[config.mk]
export PLATFORM = ihp-sg13g2
export DESIGN_NAME = btn_debounce_req_flat
export DESIGN_NICKNAME = d
export VERILOG_FILES = /design/src/rtl/btn_debounce_req_if.sv /design/src/rtl/btn_debounce_req.sv /design/src/flat_wrapper.sv
export SDC_FILE = /design/constraint.sdc
export NUM_CORES = 1
export LEC_CHECK = 0
export BUFFER_PORTS_ARGS = -buffer_cell sg13g2_buf_2
export CAP_MARGIN = 25
export CORE_AREA = 25 25 107 110
export CTS_CLUSTER_SIZE = 6
export DETAILED_ROUTE_END_ITERATION = 10
export DIE_AREA = 0 0 132 135
export GPL_TIMING_DRIVEN = 1
export MAX_ROUTING_LAYER = Metal4
export PLACE_DENSITY_LB_ADDON = 0.15
export RECOVER_POWER = 25
export SYNTH_ARGS = -nofsm -noshare
export SYNTH_HDL_FRONTEND = slang
export SYNTH_SLANG_ARGS = --single-unit
[constraint.sdc]
create_clock -name clk -period 3.6 [get_ports clk]
set_clock_uncertainty 0.2 [all_clocks]
set_input_delay 0 -clock clk [delete_from_list [all_inputs] [get_ports clk]]
set_output_delay 0 -clock clk [all_outputs]
set_load 0.01 [all_outputs]
[src/rtl/btn_debounce_req_if.sv]
// Button/consumer signal bundle for btn_debounce_req.
// master = debouncer side, slave = button source plus go_req consumer.
interface btn_debounce_req_if;
  logic btn_n;
  logic go_ack;
  logic btn_level;
  logic press_pulse;
  logic release_pulse;
  logic go_req;
  logic long_press;

  modport master (
    input  btn_n,
    input  go_ack,
    output btn_level,
    output press_pulse,
    output release_pulse,
    output go_req,
    output long_press
  );

  modport slave (
    output btn_n,
    output go_ack,
    input  btn_level,
    input  press_pulse,
    input  release_pulse,
    input  go_req,
    input  long_press
  );
endinterface

[src/rtl/btn_debounce_req.sv]
// Synchronise/debounce an active-low button; registered level, edge pulses and sticky go request.
// Define BTN_DEBOUNCE_LONG_PRESS_EN to build the one-shot long_press detector.
module btn_debounce_req #(
  parameter int unsigned            CNT_WIDTH        = 24,
  parameter logic [CNT_WIDTH-1:0]   DEBOUNCE_COUNT   = CNT_WIDTH'(120000),
  parameter logic [CNT_WIDTH-1:0]   LONG_PRESS_COUNT = CNT_WIDTH'(6000000)
) (
  input logic                 clk,
  input logic                 rst_btn,
  btn_debounce_req_if.master  bus
);

  typedef enum logic [1:0] {
    S_RELEASED     = 2'd0,
    S_PRESS_WAIT   = 2'd1,
    S_PRESSED      = 2'd2,
    S_RELEASE_WAIT = 2'd3
  } state_e;

  localparam logic [CNT_WIDTH-1:0] DB_LAST = DEBOUNCE_COUNT - 1'b1;

  if (DEBOUNCE_COUNT < 2 || LONG_PRESS_COUNT == 0) begin : g_bad_param
    $error("btn_debounce_req: DEBOUNCE_COUNT must be >= 2 and LONG_PRESS_COUNT >= 1");
  end

  state_e               state_q;
  logic [CNT_WIDTH-1:0] cnt_q;
  logic [1:0]           sync_q;
  logic                 level_q;
  logic                 press_q;
  logic                 release_q;
  logic                 go_q;
  logic                 btn_s;

  assign btn_s = sync_q[1];

`ifdef BTN_DEBOUNCE_LONG_PRESS_EN
  localparam logic [CNT_WIDTH-1:0] LP_LAST = LONG_PRESS_COUNT - 1'b1;
  logic long_q;
  assign bus.long_press = long_q;
`else
  assign bus.long_press = 1'b0;
`endif

  always_ff @(posedge clk or negedge rst_btn) begin
    if (!rst_btn) begin
      state_q   <= S_RELEASED;
      cnt_q     <= '0;
      sync_q    <= '0;
      level_q   <= 1'b0;
      press_q   <= 1'b0;
      release_q <= 1'b0;
      go_q      <= 1'b0;
`ifdef BTN_DEBOUNCE_LONG_PRESS_EN
      long_q    <= 1'b0;
`endif
    end else begin
      sync_q    <= {sync_q[0], ~bus.btn_n};
      press_q   <= 1'b0;
      release_q <= 1'b0;
`ifdef BTN_DEBOUNCE_LONG_PRESS_EN
      long_q    <= 1'b0;
`endif
      // Ack clears first; a qualified press below overrides it in the same cycle.
      if (bus.go_ack) go_q <= 1'b0;

      case (state_q)
        S_RELEASED: begin
          if (btn_s) begin
            state_q <= S_PRESS_WAIT;
            cnt_q   <= '0;
          end
        end
        S_PRESS_WAIT: begin
          if (!btn_s) begin
            state_q <= S_RELEASED;
          end else if (cnt_q == DB_LAST) begin
            state_q <= S_PRESSED;
            cnt_q   <= '0;
            press_q <= 1'b1;
            go_q    <= 1'b1;
            level_q <= 1'b1;
          end else begin
            cnt_q <= cnt_q + 1'b1;
          end
        end
        S_PRESSED: begin
          if (!btn_s) begin
            state_q <= S_RELEASE_WAIT;
            cnt_q   <= '0;
          end
`ifdef BTN_DEBOUNCE_LONG_PRESS_EN
          else begin
            // Saturation keeps the comparator from matching twice in one hold.
            if (cnt_q == LP_LAST) long_q <= 1'b1;
            if (cnt_q != '1) cnt_q <= cnt_q + 1'b1;
          end
`endif
        end
        S_RELEASE_WAIT: begin
          if (btn_s) begin
            state_q <= S_PRESSED;
            cnt_q   <= '0;
          end else if (cnt_q == DB_LAST) begin
            state_q   <= S_RELEASED;
            release_q <= 1'b1;
            level_q   <= 1'b0;
          end else begin
            cnt_q <= cnt_q + 1'b1;
          end
        end
        default: begin
          state_q <= S_RELEASED;
          cnt_q   <= '0;
          level_q <= 1'b0;
        end
      endcase
    end
  end

  assign bus.btn_level     = level_q;
  assign bus.press_pulse   = press_q;
  assign bus.release_pulse = release_q;
  assign bus.go_req        = go_q;

endmodule
[src/flat_wrapper.sv]
// flat-port wrapper written by rule: the top's interface ports become plain ports
module btn_debounce_req_flat 
#(
  parameter int unsigned            CNT_WIDTH        = 24,
  parameter logic [CNT_WIDTH-1:0]   DEBOUNCE_COUNT   = CNT_WIDTH'(120000),
  parameter logic [CNT_WIDTH-1:0]   LONG_PRESS_COUNT = CNT_WIDTH'(6000000)
)
  (clk, rst_btn, bus_btn_n, bus_go_ack, bus_btn_level, bus_press_pulse, bus_release_pulse, bus_go_req, bus_long_press);
  btn_debounce_req_if bus_i ();
  input logic clk;
  input logic rst_btn;
  input wire logic [$bits(bus_i.btn_n)-1:0] bus_btn_n;
  input wire logic [$bits(bus_i.go_ack)-1:0] bus_go_ack;
  output wire logic [$bits(bus_i.btn_level)-1:0] bus_btn_level;
  output wire logic [$bits(bus_i.press_pulse)-1:0] bus_press_pulse;
  output wire logic [$bits(bus_i.release_pulse)-1:0] bus_release_pulse;
  output wire logic [$bits(bus_i.go_req)-1:0] bus_go_req;
  output wire logic [$bits(bus_i.long_press)-1:0] bus_long_press;
  assign bus_i.btn_n = bus_btn_n;
  assign bus_i.go_ack = bus_go_ack;
  assign bus_btn_level = bus_i.btn_level;
  assign bus_press_pulse = bus_i.press_pulse;
  assign bus_release_pulse = bus_i.release_pulse;
  assign bus_go_req = bus_i.go_req;
  assign bus_long_press = bus_i.long_press;
  btn_debounce_req #(.CNT_WIDTH(CNT_WIDTH), .DEBOUNCE_COUNT(DEBOUNCE_COUNT), .LONG_PRESS_COUNT(LONG_PRESS_COUNT)) u_core (.clk(clk), .rst_btn(rst_btn), .bus(bus_i));
endmodule
Word level (Yosys, flattened, before mapping) --
Index checks and enable logic that the tools add are counted.
Storage, ports and cells: input bits 4, register bits after elaboration 32
Operators by class: reduce and logical (&&, ||, !) cells 5, bitwise gates (word level) 1, multiplexer cells 28, eq/ne operators 13, add/subtract/negate cells 1
Operator list (number):
- 24-bit two-way mux | 6
- 24-bit one-hot mux with 4 select lines | 1
- 24-bit by 1-bit adder with 24-bit output, second input constant | 1
- 24-bit by 17-bit equality test with 1-bit output, second input constant | 1
- 1-bit two-way mux | 13
- 2-bit two-way mux | 6
- 2-bit by 1-bit inequality test with 1-bit output, second input constant | 4
- 2-bit one-hot mux with 4 select lines | 1
- 4-bit AND reduction | 2
- 5-bit AND reduction | 1
- 2-bit equality test, second input constant | 2
- 2-bit inequality test, second input constant | 2
- 3-bit by 1-bit inequality test with 1-bit output, second input constant | 1
- 3-bit by 2-bit inequality test with 1-bit output, second input constant | 1
- 3-bit inequality test, second input constant | 1
- 2-bit by 1-bit equality test with 1-bit output, second input constant | 1
- 2-bit zero test | 1
- 1-bit one-hot mux with 2 select lines | 1
- 2-bit nonzero test | 1
- 1-bit NOT | 1

Depth between registers and ports, before layout --
Gate-level depths: netlist (run 1).
depth in word-level cells 4, mapped depth 9, gate-level depth less buffers 6

Least setup slack after synthesis (run 1) --
OpenSTA, ideal clock, no wires.
path kind reg2reg, start point register u_core.cnt_q[0], end point register u_core.cnt_q[2], period minus slack after synthesis 1.588 ns, library setup time 0.122 ns, cell stages (with the launch flop) 9, data required time 3.278 ns, path slack 2.012 ns, path buffers 2, arrival time 1.266 ns, path through dfrbpq_1 and4_2 nand3_1 or4_1 o21ai_1 buf_4 or2_2 buf_8 o21ai_1
On the way: word-level cells in the longest chain between the ends 4, elaborated cells between the ends (all ways) 9
Ends and longest elaborated chain:
- start, declared | line btn_debounce_req.sv:27 | logic [CNT_WIDTH-1:0] cnt_q;
- start signal, assigned | line btn_debounce_req.sv:84 | cnt_q <= cnt_q + 1'b1;
- start signal, assigned | line btn_debounce_req.sv:109 | cnt_q <= cnt_q + 1'b1;
- 24-bit by 1-bit adder with 24-bit output or 24-bit by 17-bit equality test with 1-bit output (tied branches)
- 24-bit two-way mux (on tied branches) | line btn_debounce_req.sv:104, btn_debounce_req.sv:77
- 24-bit two-way mux (on tied branches) | line btn_debounce_req.sv:101, btn_debounce_req.sv:75
- 24-bit one-hot mux with 4 select lines | line btn_debounce_req.sv:67 | case (state_q)
Several ways; a longest one is shown, not always the timed one. The select of a mux whose other input is x is not followed. A chain may end at the register's enable or synchronous reset.

Worst setup path in the final report (run 1) --
start point register u_core.cnt_q[0], end point register u_core.cnt_q[4]
Same word-level chain as after synthesis.

==> results.json, run 1 <==
{
  "status": "completed",
  "wl_per_cell_um": 23.7,
  "grt_usage_pct": 6.28,
  "first_global_vias": 1536,
  "r2r_cells": 7,
  "dp_hpwl_um": 4040,
  "maxCapViolations": 0,
  "yosysTopAreaCellShare_pct": 48.4,
  "start_kind": "register",
  "clkPwrFrac_pct": 24.6,
  "min_from": "bus_btn_n",
  "gp_congestion": 0.600,
  "p_comb_share_pct": 3.7,
  "drive_gt1_share_pct": 8.89,
  "antenna_left": 0,
  "irDropWorstVdd_uv": 1200,
  "timing.rr.end": "u_core.cnt_q[4]",
  "max_freq_ghz": 0.522,
  "ys_seq_elements": 32,
  "die-area_um2": 17800,
  "slew_headroom_pct": 81.2,
  "nets": 231,
  "n_tap_cell": 0,
  "die_x_um": 132,
  "ys_top_cells_by_area": "dfrbpq_1 (48%), o21ai_1 (8.1%), a21oi_1 (4.5%)",
  "cts_max_level": 3,
  "cts_tree": "built",
  "initial_core_util_pct": 48.0,
  "clock_sinks": 32,
  "vias": 1537,
  "fill_cells": 404,
  "ys_types": 33,
  "powerDensity_nw_per_um2": 198,
  "area_delta_synth_final_pct": 6.84,
  "power.internal_mw": 0.586,
  "routed_via_density": 6.83,
  "layout.cells.non_filler": 225,
  "yosysWarningCount": 1,
  "antenna_found_initial": 0,
  "core_um2": 6750,
  "swShare_pct": 14.3,
  "drc": 0,
  "clock_latency_ps": 220,
  "hold_viol_final": 0,
  "antenna_cells": 0,
  "rsz0062_at_grt": "false",
  "rrSetupSlack_ps": 1690,
  "clock_path_buffers": 2,
  "critPathRequiredTime_ps": 3500,
  "cp.arrival_ps": 1820,
  "synth_nets": 206,
  "cts_hold_buf": 4,
  "setup_viol": 0,
  "r2r-start": "u_core.cnt_q[0]",
  "yosysSeqAreaShare_pct": 48.4,
  "portBuffers": 7,
  "ios": 9,
  "min_to": "u_core.sync_q[0]",
  "syn_area_um2": 3240,
  "rows": 22,
  "clkSlewWorstSetupHoldPaths_ps": 40,
  "worstMarginPinSlew_ps": 471,
  "power_frac_seq_pct": 71.6,
  "synth_common_cells": "dfrbpq_1 (32), o21ai_1 (29), a21oi_1 (16), nand2_1 (14), nor2_1 (14)",
  "slew_violations": 0,
  "grt_pass1_wl_um": 8840,
  "p_switching_mw": 0.0978,
  "cts_resized": 0,
  "period_share_pct": 53.2,
  "leakage_nw": 215,
  "synth.avg_cell_area_um2": 16.0,
  "numCtsBuffers": 9,
  "min_path_type": "in -> reg",
  "path_max_fanout": 8,
  "critPathKind": "reg -> reg",
  "yosysMostFrequentCell": "dfrbpq_1",
  "syn_inst": 202,
  "dr.pass1.iters": 4,
  "end_kind": "register",
  "cts-root-buf": "buf_4",
  "dp.cells": 212,
  "cts_setup_buffers": 0,
  "min_period_ps": 1910,
  "drt_iter0_markers": 100,
  "finalWirelength_um": 5340,
  "yosys.area.top_type": "dfrbpq_1",
  "grt_overflow_total": 0,
  "worstHoldPathCells": 3,
  "grt_max_degree": 9,
  "drv_fanout": 0,
  "totalNegativeSetupSlack_ps": 0,
  "synth_ff_type": "dfrbpq_1",
  "die_h_um": 135
}
-- registers in the layout (all words and copies together) (netlist names) --
register and flops:
u_core.bus.release_pulse 1, u_core.state_q 2, u_core.bus.go_req 1, u_core.bus.press_pulse 1, u_core.sync_q 2, u_core.cnt_q 24
u_core.bus.btn_level 1
-- layer usage --
metal / up-vias / global-route usage, % / routed length [um]
Metal5: - / - / 0
Metal4: 0 / 0.106 / 172
Metal3: 36 / 6.93 / 2350
Metal2: 706 / 11.6 / 2820
Metal1: 795 / - / -
-- cell usage in the layout (no fill, tap or decap), types with 2 or more instances in the layout --
cell type / count
a21oi_1: 16
and2_1: 3
and3_1: 4
buf_1: 18
buf_2: 2
buf_4: 9
dfrbpq_1: 32
dlygate4sd3_1: 4
inv_1: 7
nand2_1: 14
nand2b_1: 5
nand3_1: 13
nand3b_1: 2
nand4_1: 10
nor2_1: 14
nor2b_1: 2
nor3_1: 5
nor4_1: 5
o21ai_1: 29
or2_1: 3
or3_1: 7
or3_2: 5
or4_1: 2
xor2_1: 5
-- through the flow --
step | hold WS (ps) | setup WS (ps) | power, mW | util, % | cell area (um^2)
after CTS | 29.8 | 1700 | 0.690 | 51.4 | 3470
after floorplan | -149 | 2010 | 0.510 | - | 3240
after global routing | 27.8 | 1540 | 0.708 | 51.3 | 3460
after detailed placement | -87.4 | 1720 | 0.518 | 48.5 | 3270
after global placement | -88.8 | 1810 | 0.517 | 48.5 | 3270
final | 43.2 | 1690 | 0.684 | 51.3 | 3460
-- area by class of cell --
type	count	area, um^2	area share [%]
clock buffers	9	131	3.78
inverters	7	38.1	1.10
repair buffers	24	214	6.19
flip-flops and latches	32	1570	45.3
multi-input cells	152	1500	43.4
tie cells	1	7.26	0.210
-- worst max-delay path: stages (launching register included) --
cell and delay (ps):
dfrbpq_1 250, and4_2 230, nand3_1 220, or4_1 270, o21ai_1 190, buf_1 210
or2_2 150, o21ai_1 70
-- power by group through the flow --
stage          clock (mW)  combinational [mW]  sequential, mW
6_report            0.169              0.0254           0.490
5_1_grt             0.190              0.0282           0.490
4_1_cts             0.175              0.0257           0.490
3_5_place_dp            0              0.0228           0.495
3_3_place_gp            0              0.0221           0.495
2_1_floorplan           0              0.0154           0.494
-- worst max-delay path by stage --
stage,slack [ps],from,end,cells after the start
6_report,1690,u_core.cnt_q[0],u_core.cnt_q[4],7
5_1_grt,1540,u_core.cnt_q[0],u_core.cnt_q[4],7
4_1_cts,1700,u_core.cnt_q[0],u_core.cnt_q[2],7
3_5_place_dp,1720,u_core.cnt_q[0],u_core.cnt_q[2],7
3_3_place_gp,1810,u_core.cnt_q[0],u_core.cnt_q[5],7
2_1_floorplan,2010,u_core.cnt_q[0],u_core.cnt_q[2],8
-- cells by family (layout without fill, tap and decap cells) --
group                  Yosys count  in the layout  share of synthesized area (%)
flip-flops                      32             32                           48.4
AND/OR/NAND/NOR                 98             98                           29.9
AO/OA/AOI/OAI                   48             48                           13.8
other                            1              1                          0.224
buffers and inverters           17             40                           4.99
XOR/XNOR                         6              6                           2.69
Power figures use the tool's default switching activity.
==> inputs of run 2 (changes only) <==
Clock period 3.6 ns to 1.6 ns, I/O delays scaled along.
==> run 2 against run 1 <==
Compared with the run above:
- sequential share of layout area decreased by 4.2 points
- setup slack worse by 1700 ps
- critical path depth grew 1
==> results.json, run 2 (synthesis gave the netlist of run 1 again) <==
{
  "clock_sinks": 32,
  "first_global_vias": 1589,
  "grt_overflow_total": 0,
  "place_ws_ps": -18.8,
  "clkSlewWorstSetupHoldPaths_ps": 40,
  "r2r-start": "u_core.cnt_q[9]",
  "irDropWorstVdd_uv": 3600,
  "layout.cells.non_filler": 261,
  "vias": 1692,
  "rows": 22,
  "core_um2": 6750,
  "clock_latency_ps": 220,
  "worstMarginPinSlew_ps": 330,
  "cp_cell_sequence": "nor2_1 -> nand4_1 -> or4_1 -> o21ai_1 -> buf_2 -> buf_2 -> o21ai_1 -> a21oi_1",
  "die_x_um": 132,
  "wl_per_cell_um": 23.4,
  "nets": 267,
  "start_kind": "register",
  "timing.rr.end": "u_core.cnt_q[3]",
  "min_period_ps": 1580,
  "min_path_type": "in -> reg",
  "path_buf_inv": 2,
  "critPathMaxStageDelay_ps": 230,
  "cp_num_cells": 8,
  "cp.arrival_ps": 1470,
  "grt_usage_pct": 6.66,
  "antenna_found_initial": 0,
  "grt_max_degree": 9,
  "drc": 0,
  "antenna_cells": 0,
  "totalNegativeSetupSlack_ps": 0,
  "slowest_stage": "or4_1",
  "portBuffers": 7,
  "grt_pass1_wl_um": 9650,
  "clock_path_buffers": 2,
  "critPathKind": "reg -> reg",
  "antenna_left": 0,
  "rsz0062_at_grt": "true",
  "path_max_fanout": 5,
  "dp.cells": 235,
  "die_h_um": 135,
  "hold_viol_final": 0,
  "n_tap_cell": 0,
  "finish.utilization_pct": 56.5,
  "crit_family": "simple AND/OR/NAND/NOR gates",
  "max_freq_ghz": 0.633,
  "drv_fanout": 0,
  "critPathLaunch": "u_core.cnt_q[9]",
  "initial_core_util_pct": 48.0,
  "powerDensity_nw_per_um2": 409,
  "period_share_pct": 98.7,
  "total_power_mw": 1.56,
  "gp_congestion": 0.600,
  "final_common_cell": "buf_1",
  "r2r_cells": 8,
  "crit_end": "u_core.cnt_q[3]",
  "dp_hpwl_um": 4450,
  "ios": 9,
  "whs_ps": 46.1,
  "cts-root-buf": "buf_4",
  "status": "completed",
  "die-area_um2": 17800,
  "most-common-layout-cells": "buf_1 (41), dfrbpq_1 (31), o21ai_1 (29), a21oi_1 (16)",
  "end_kind": "register",
  "largest-register": "u_core.cnt_q",
  "numCtsBuffers": 9,
  "cts_tree": "built",
  "maxCapViolations": 0,
  "largestRegisters": "u_core.cnt_q x24, u_core.state_q x2, u_core.sync_q x2",
  "slew_headroom_pct": 86.9,
  "drive_gt1_share_pct": 15.7,
  "setup_viol": 0,
  "critPathRequiredTime_ps": 1490,
  "setup_ws_ps": 20.3,
  "drt_iter0_markers": 91,
  "placed_cell_area_um2": 3450,
  "cts_max_level": 3,
  "routed_via_density": 6.48,
  "finalWirelength_um": 6100,
  "largest_reg_flops": 24,
  "slew_violations": 0,
  "dr.pass1.iters": 4,
  "leakage_nw": 201,
  "rrSetupSlack_ps": 20,
  "area_delta_synth_final_pct": 17.8,
  "finalInstanceArea_um2": 3810
}
==> run 2: changes by cell type in the layout (fill, tap and decap cells not counted), sizes merged <==
cell,before,now
buf,29,65
==> run 2: what timing repair did <==
action / 4_1_cts / 5_1_grt
cloned: 0 / 0
hold endpoints to repair: 5 / 0
endpoints found under the setup margin: 7 / 20
hold buffers: 4 / 0
resized for setup: 2 / 17
pin swaps: 2 / 14
setup buffers: 6 / 7
==> run 2: how the worst min path moves through the flow <==
stage                          from               end  cells past startpoint
after global routing      bus_btn_n  u_core.sync_q[0]                      3
final                     bus_btn_n  u_core.sync_q[0]                      3
after global placement    bus_btn_n  u_core.sync_q[0]                      2
after floorplan           bus_btn_n  u_core.sync_q[0]                      1
after detailed placement  bus_btn_n  u_core.sync_q[0]                      2
after CTS                 bus_btn_n  u_core.sync_q[0]                      3
==> run 2: area by class of cell <==
class                   count  area [um^2]
flip-flops and latches     32         1570
fillers                   386         2930
multi-input cells         152         1540
clock buffers               9          131
inverters                   7         38.1
tie cells                   1         7.26
repair buffers             60          528
==> run 2: worst register-to-register path: stages (launching register included) <==
cell	delay (ps)
dfrbpq_1	220
nor2_1	100
nand4_1	170
or4_1	230
o21ai_1	160
buf_2	150
buf_2	90
o21ai_1	60
a21oi_1	80
==> run 2: layer usage <==
layer   track usage (%)  routed length, um  up-vias
Metal1                -                  -      867
Metal2             13.2               3400      775
Metal3             6.77               2450       50
Metal4                0                246        0
Metal5                -                  0        -
==> run 2: report_power, final <==
part	switching (mW)	total (mW)	internal, mW
logic	0.0446	0.0771	0.0324
registers	0.00500	1.10	1.09
clock network	0.182	0.387	0.205
==> inputs of run 3 (changes only) <==
Settings changed: CORE_AREA 25 25 107 110 to 25 25 104 107, DIE_AREA 0 0 132 135 to 0 0 129 132.
==> run 3 against run 2 <==
Compared with the run above:
- sequential share of layout area increased by 0.053 points
- total power decreased by 0.55%
- final area increased by 0.33%
- via count decreased by 2.0%
- register-to-register slack about the same
- sequential power about the same
- routed wire length decreased by 5.4%
- combinational power decreased by 0.9%
- critical path depth unchanged
- first-iteration DRC count increased by 21%
- critical endpoint unchanged
- largest power group unchanged
- highest routed layer unchanged
==> results.json, run 3 (synthesis gave the netlist of run 1 again) <==
{
  "status": "completed",
  "cts_tree": "built",
  "maxCapViolations": 0,
  "critPathMaxStageDelay_ps": 210,
  "finalWirelength_um": 5770,
  "setup_viol": 0,
  "slew_violations": 0,
  "initial_core_util_pct": 52.1,
  "powerDensity_nw_per_um2": 406,
  "n_tap_cell": 0,
  "dp_hpwl_um": 4230,
  "area_delta_synth_final_pct": 18.2,
  "swShare_pct": 14.4,
  "grt_pass1_wl_um": 9190,
  "wl_per_cell_um": 22.0,
  "largestRegisters": "u_core.cnt_q x24, u_core.state_q x2, u_core.sync_q x2",
  "worstMarginPinSlew_ps": 340,
  "core_um2": 6210,
  "clock_sinks": 32,
  "leakage_nw": 165,
  "start_kind": "register",
  "vias": 1659,
  "cts-root-buf": "buf_4",
  "drt_iter0_markers": 110,
  "path_buf_inv": 2,
  "slowest_stage": "or4_1",
  "p_comb_share_pct": 4.9,
  "most-common-layout-cells": "buf_1 (46), o21ai_1 (29), dfrbpq_1 (27), a21oi_1 (16)",
  "path_max_fanout": 5,
  "final_common_cell": "buf_1",
  "antenna_left": 0,
  "hold_viol_final": 0,
  "largest_reg_flops": 24,
  "antenna_found_initial": 0,
  "layout.cells.non_filler": 262,
  "total_power_mw": 1.55,
  "cp_cell_sequence": "and4_2 -> nand3_1 -> or4_1 -> o21ai_1 -> buf_2 -> buf_2 -> o21ai_1 -> a21oi_1",
  "routed_via_density": 6.33,
  "critPathRequiredTime_ps": 1490,
  "end_kind": "register",
  "critPathKind": "reg -> reg",
  "cp.arrival_ps": 1470,
  "clkPwrFrac_pct": 24.4,
  "dr_wl_metal3_um": 2390,
  "rows": 21,
  "ios": 9,
  "min_path_type": "in -> reg",
  "clkSlewWorstSetupHoldPaths_ps": 40,
  "rrSetupSlack_ps": 20,
  "period_share_pct": 98.9,
  "dr.pass1.iters": 4,
  "power.internal_mw": 1.33,
  "die_h_um": 132,
  "irDropWorstVdd_uv": 3940,
  "largest-register": "u_core.cnt_q",
  "clock_path_buffers": 2,
  "grt_max_degree": 9,
  "max_freq_ghz": 0.632,
  "dp.cells": 235,
  "first_global_vias": 1571,
  "die-area_um2": 17000,
  "wl_metal4_um": 219,
  "p_switching_mw": 0.224,
  "rsz0062_at_grt": "true",
  "grt_usage_pct": 6.66,
  "portBuffers": 7,
  "grt_overflow_total": 0,
  "drc": 0,
  "nets": 268,
  "wl_metal2_um": 3150,
  "power_frac_seq_pct": 70.7,
  "min_period_ps": 1580,
  "clock_latency_ps": 220,
  "numCtsBuffers": 9,
  "cts_max_level": 3,
  "topRoutingLayerUsed": "Metal4",
  "slew_headroom_pct": 86.5,
  "totalNegativeSetupSlack_ps": 0,
  "antenna_cells": 0,
  "die_x_um": 129,
  "finish.utilization_pct": 61.6,
  "crit_family": "simple AND/OR/NAND/NOR gates",
  "whs_ps": 46.9,
  "drv_fanout": 0,
  "drive_gt1_share_pct": 16.0,
  "gp_congestion": 0.570
}
==> run 3: cell count changes in the layout (fill, tap and decap cells not counted), sizes merged <==
cell / delta
buf: +1
==> run 3: metal layers <==
layer   global-route usage (%)  up-vias
Metal5                       -        -
Metal4                  0.0268        0
Metal3                    7.61       48
Metal2                    12.1      737
Metal1                       -      874
==> run 3: power by group through the flow <==
| stage | combinational, mW | sequential, mW | clock, mW |
|---|---|---|---|
| after floorplan | 0.0347 | 1.11 | 0 |
| after CTS | 0.0729 | 1.10 | 0.390 |
| after detailed placement | 0.0640 | 1.11 | 0 |
| after global placement | 0.0621 | 1.11 | 0 |
| after global routing | 0.0851 | 1.10 | 0.427 |
| final | 0.0764 | 1.10 | 0.379 |
==> run 3: area by class of cell <==
class / count / area [um^2]
fillers: 337 / 2380
flip-flops and latches: 32 / 1580
multi-input cells: 152 / 1550
repair buffers: 61 / 519
clock buffers: 9 / 131
inverters: 7 / 38.1
tie cells: 1 / 7.26
==> run 3: timing repair <==
action                     4_1_cts  5_1_grt
setup buffers                    3       11
hold endpoints to repair        12        0
hold buffers                     4        0
setup endpoints to repair       13       21
gates resized for setup          2       16
pin swaps                        1       16
==> run 3: worst reg2reg max path, delay by kind of cell, from the launching register on <==
family / cells / stage delay (ps)
compound gates: 3 / 310
simple gates: 3 / 530
flops: 1 / 180
buf+inv: 2 / 220
==> run 3: per-stage QoR <==
stage | setup WS, ps | area [um^2]
6_report | 18.1 | 3830
5_1_grt | -96.3 | 3830
4_1_cts | -3.25 | 3690
3_5_place_dp | -17.6 | 3470
3_3_place_gp | 23.5 | 3470
2_1_floorplan | 11.7 | 3240
==> run 3: final timing paths <==
path	endpoint	cells after the start	start
min in group asynchronous	u_core.cnt_q[15]	2	rst_btn
setup reg to reg	u_core.cnt_q[3]	8	u_core.cnt_q[0]
setup / recovery	u_core.cnt_q[3]	8	u_core.cnt_q[0]
hold / removal	u_core.sync_q[0]	3	bus_btn_n
max in group asynchronous	u_core.sync_q[1]	4	rst_btn
hold reg to reg	u_core.bus.go_req	2	u_core.bus.go_req
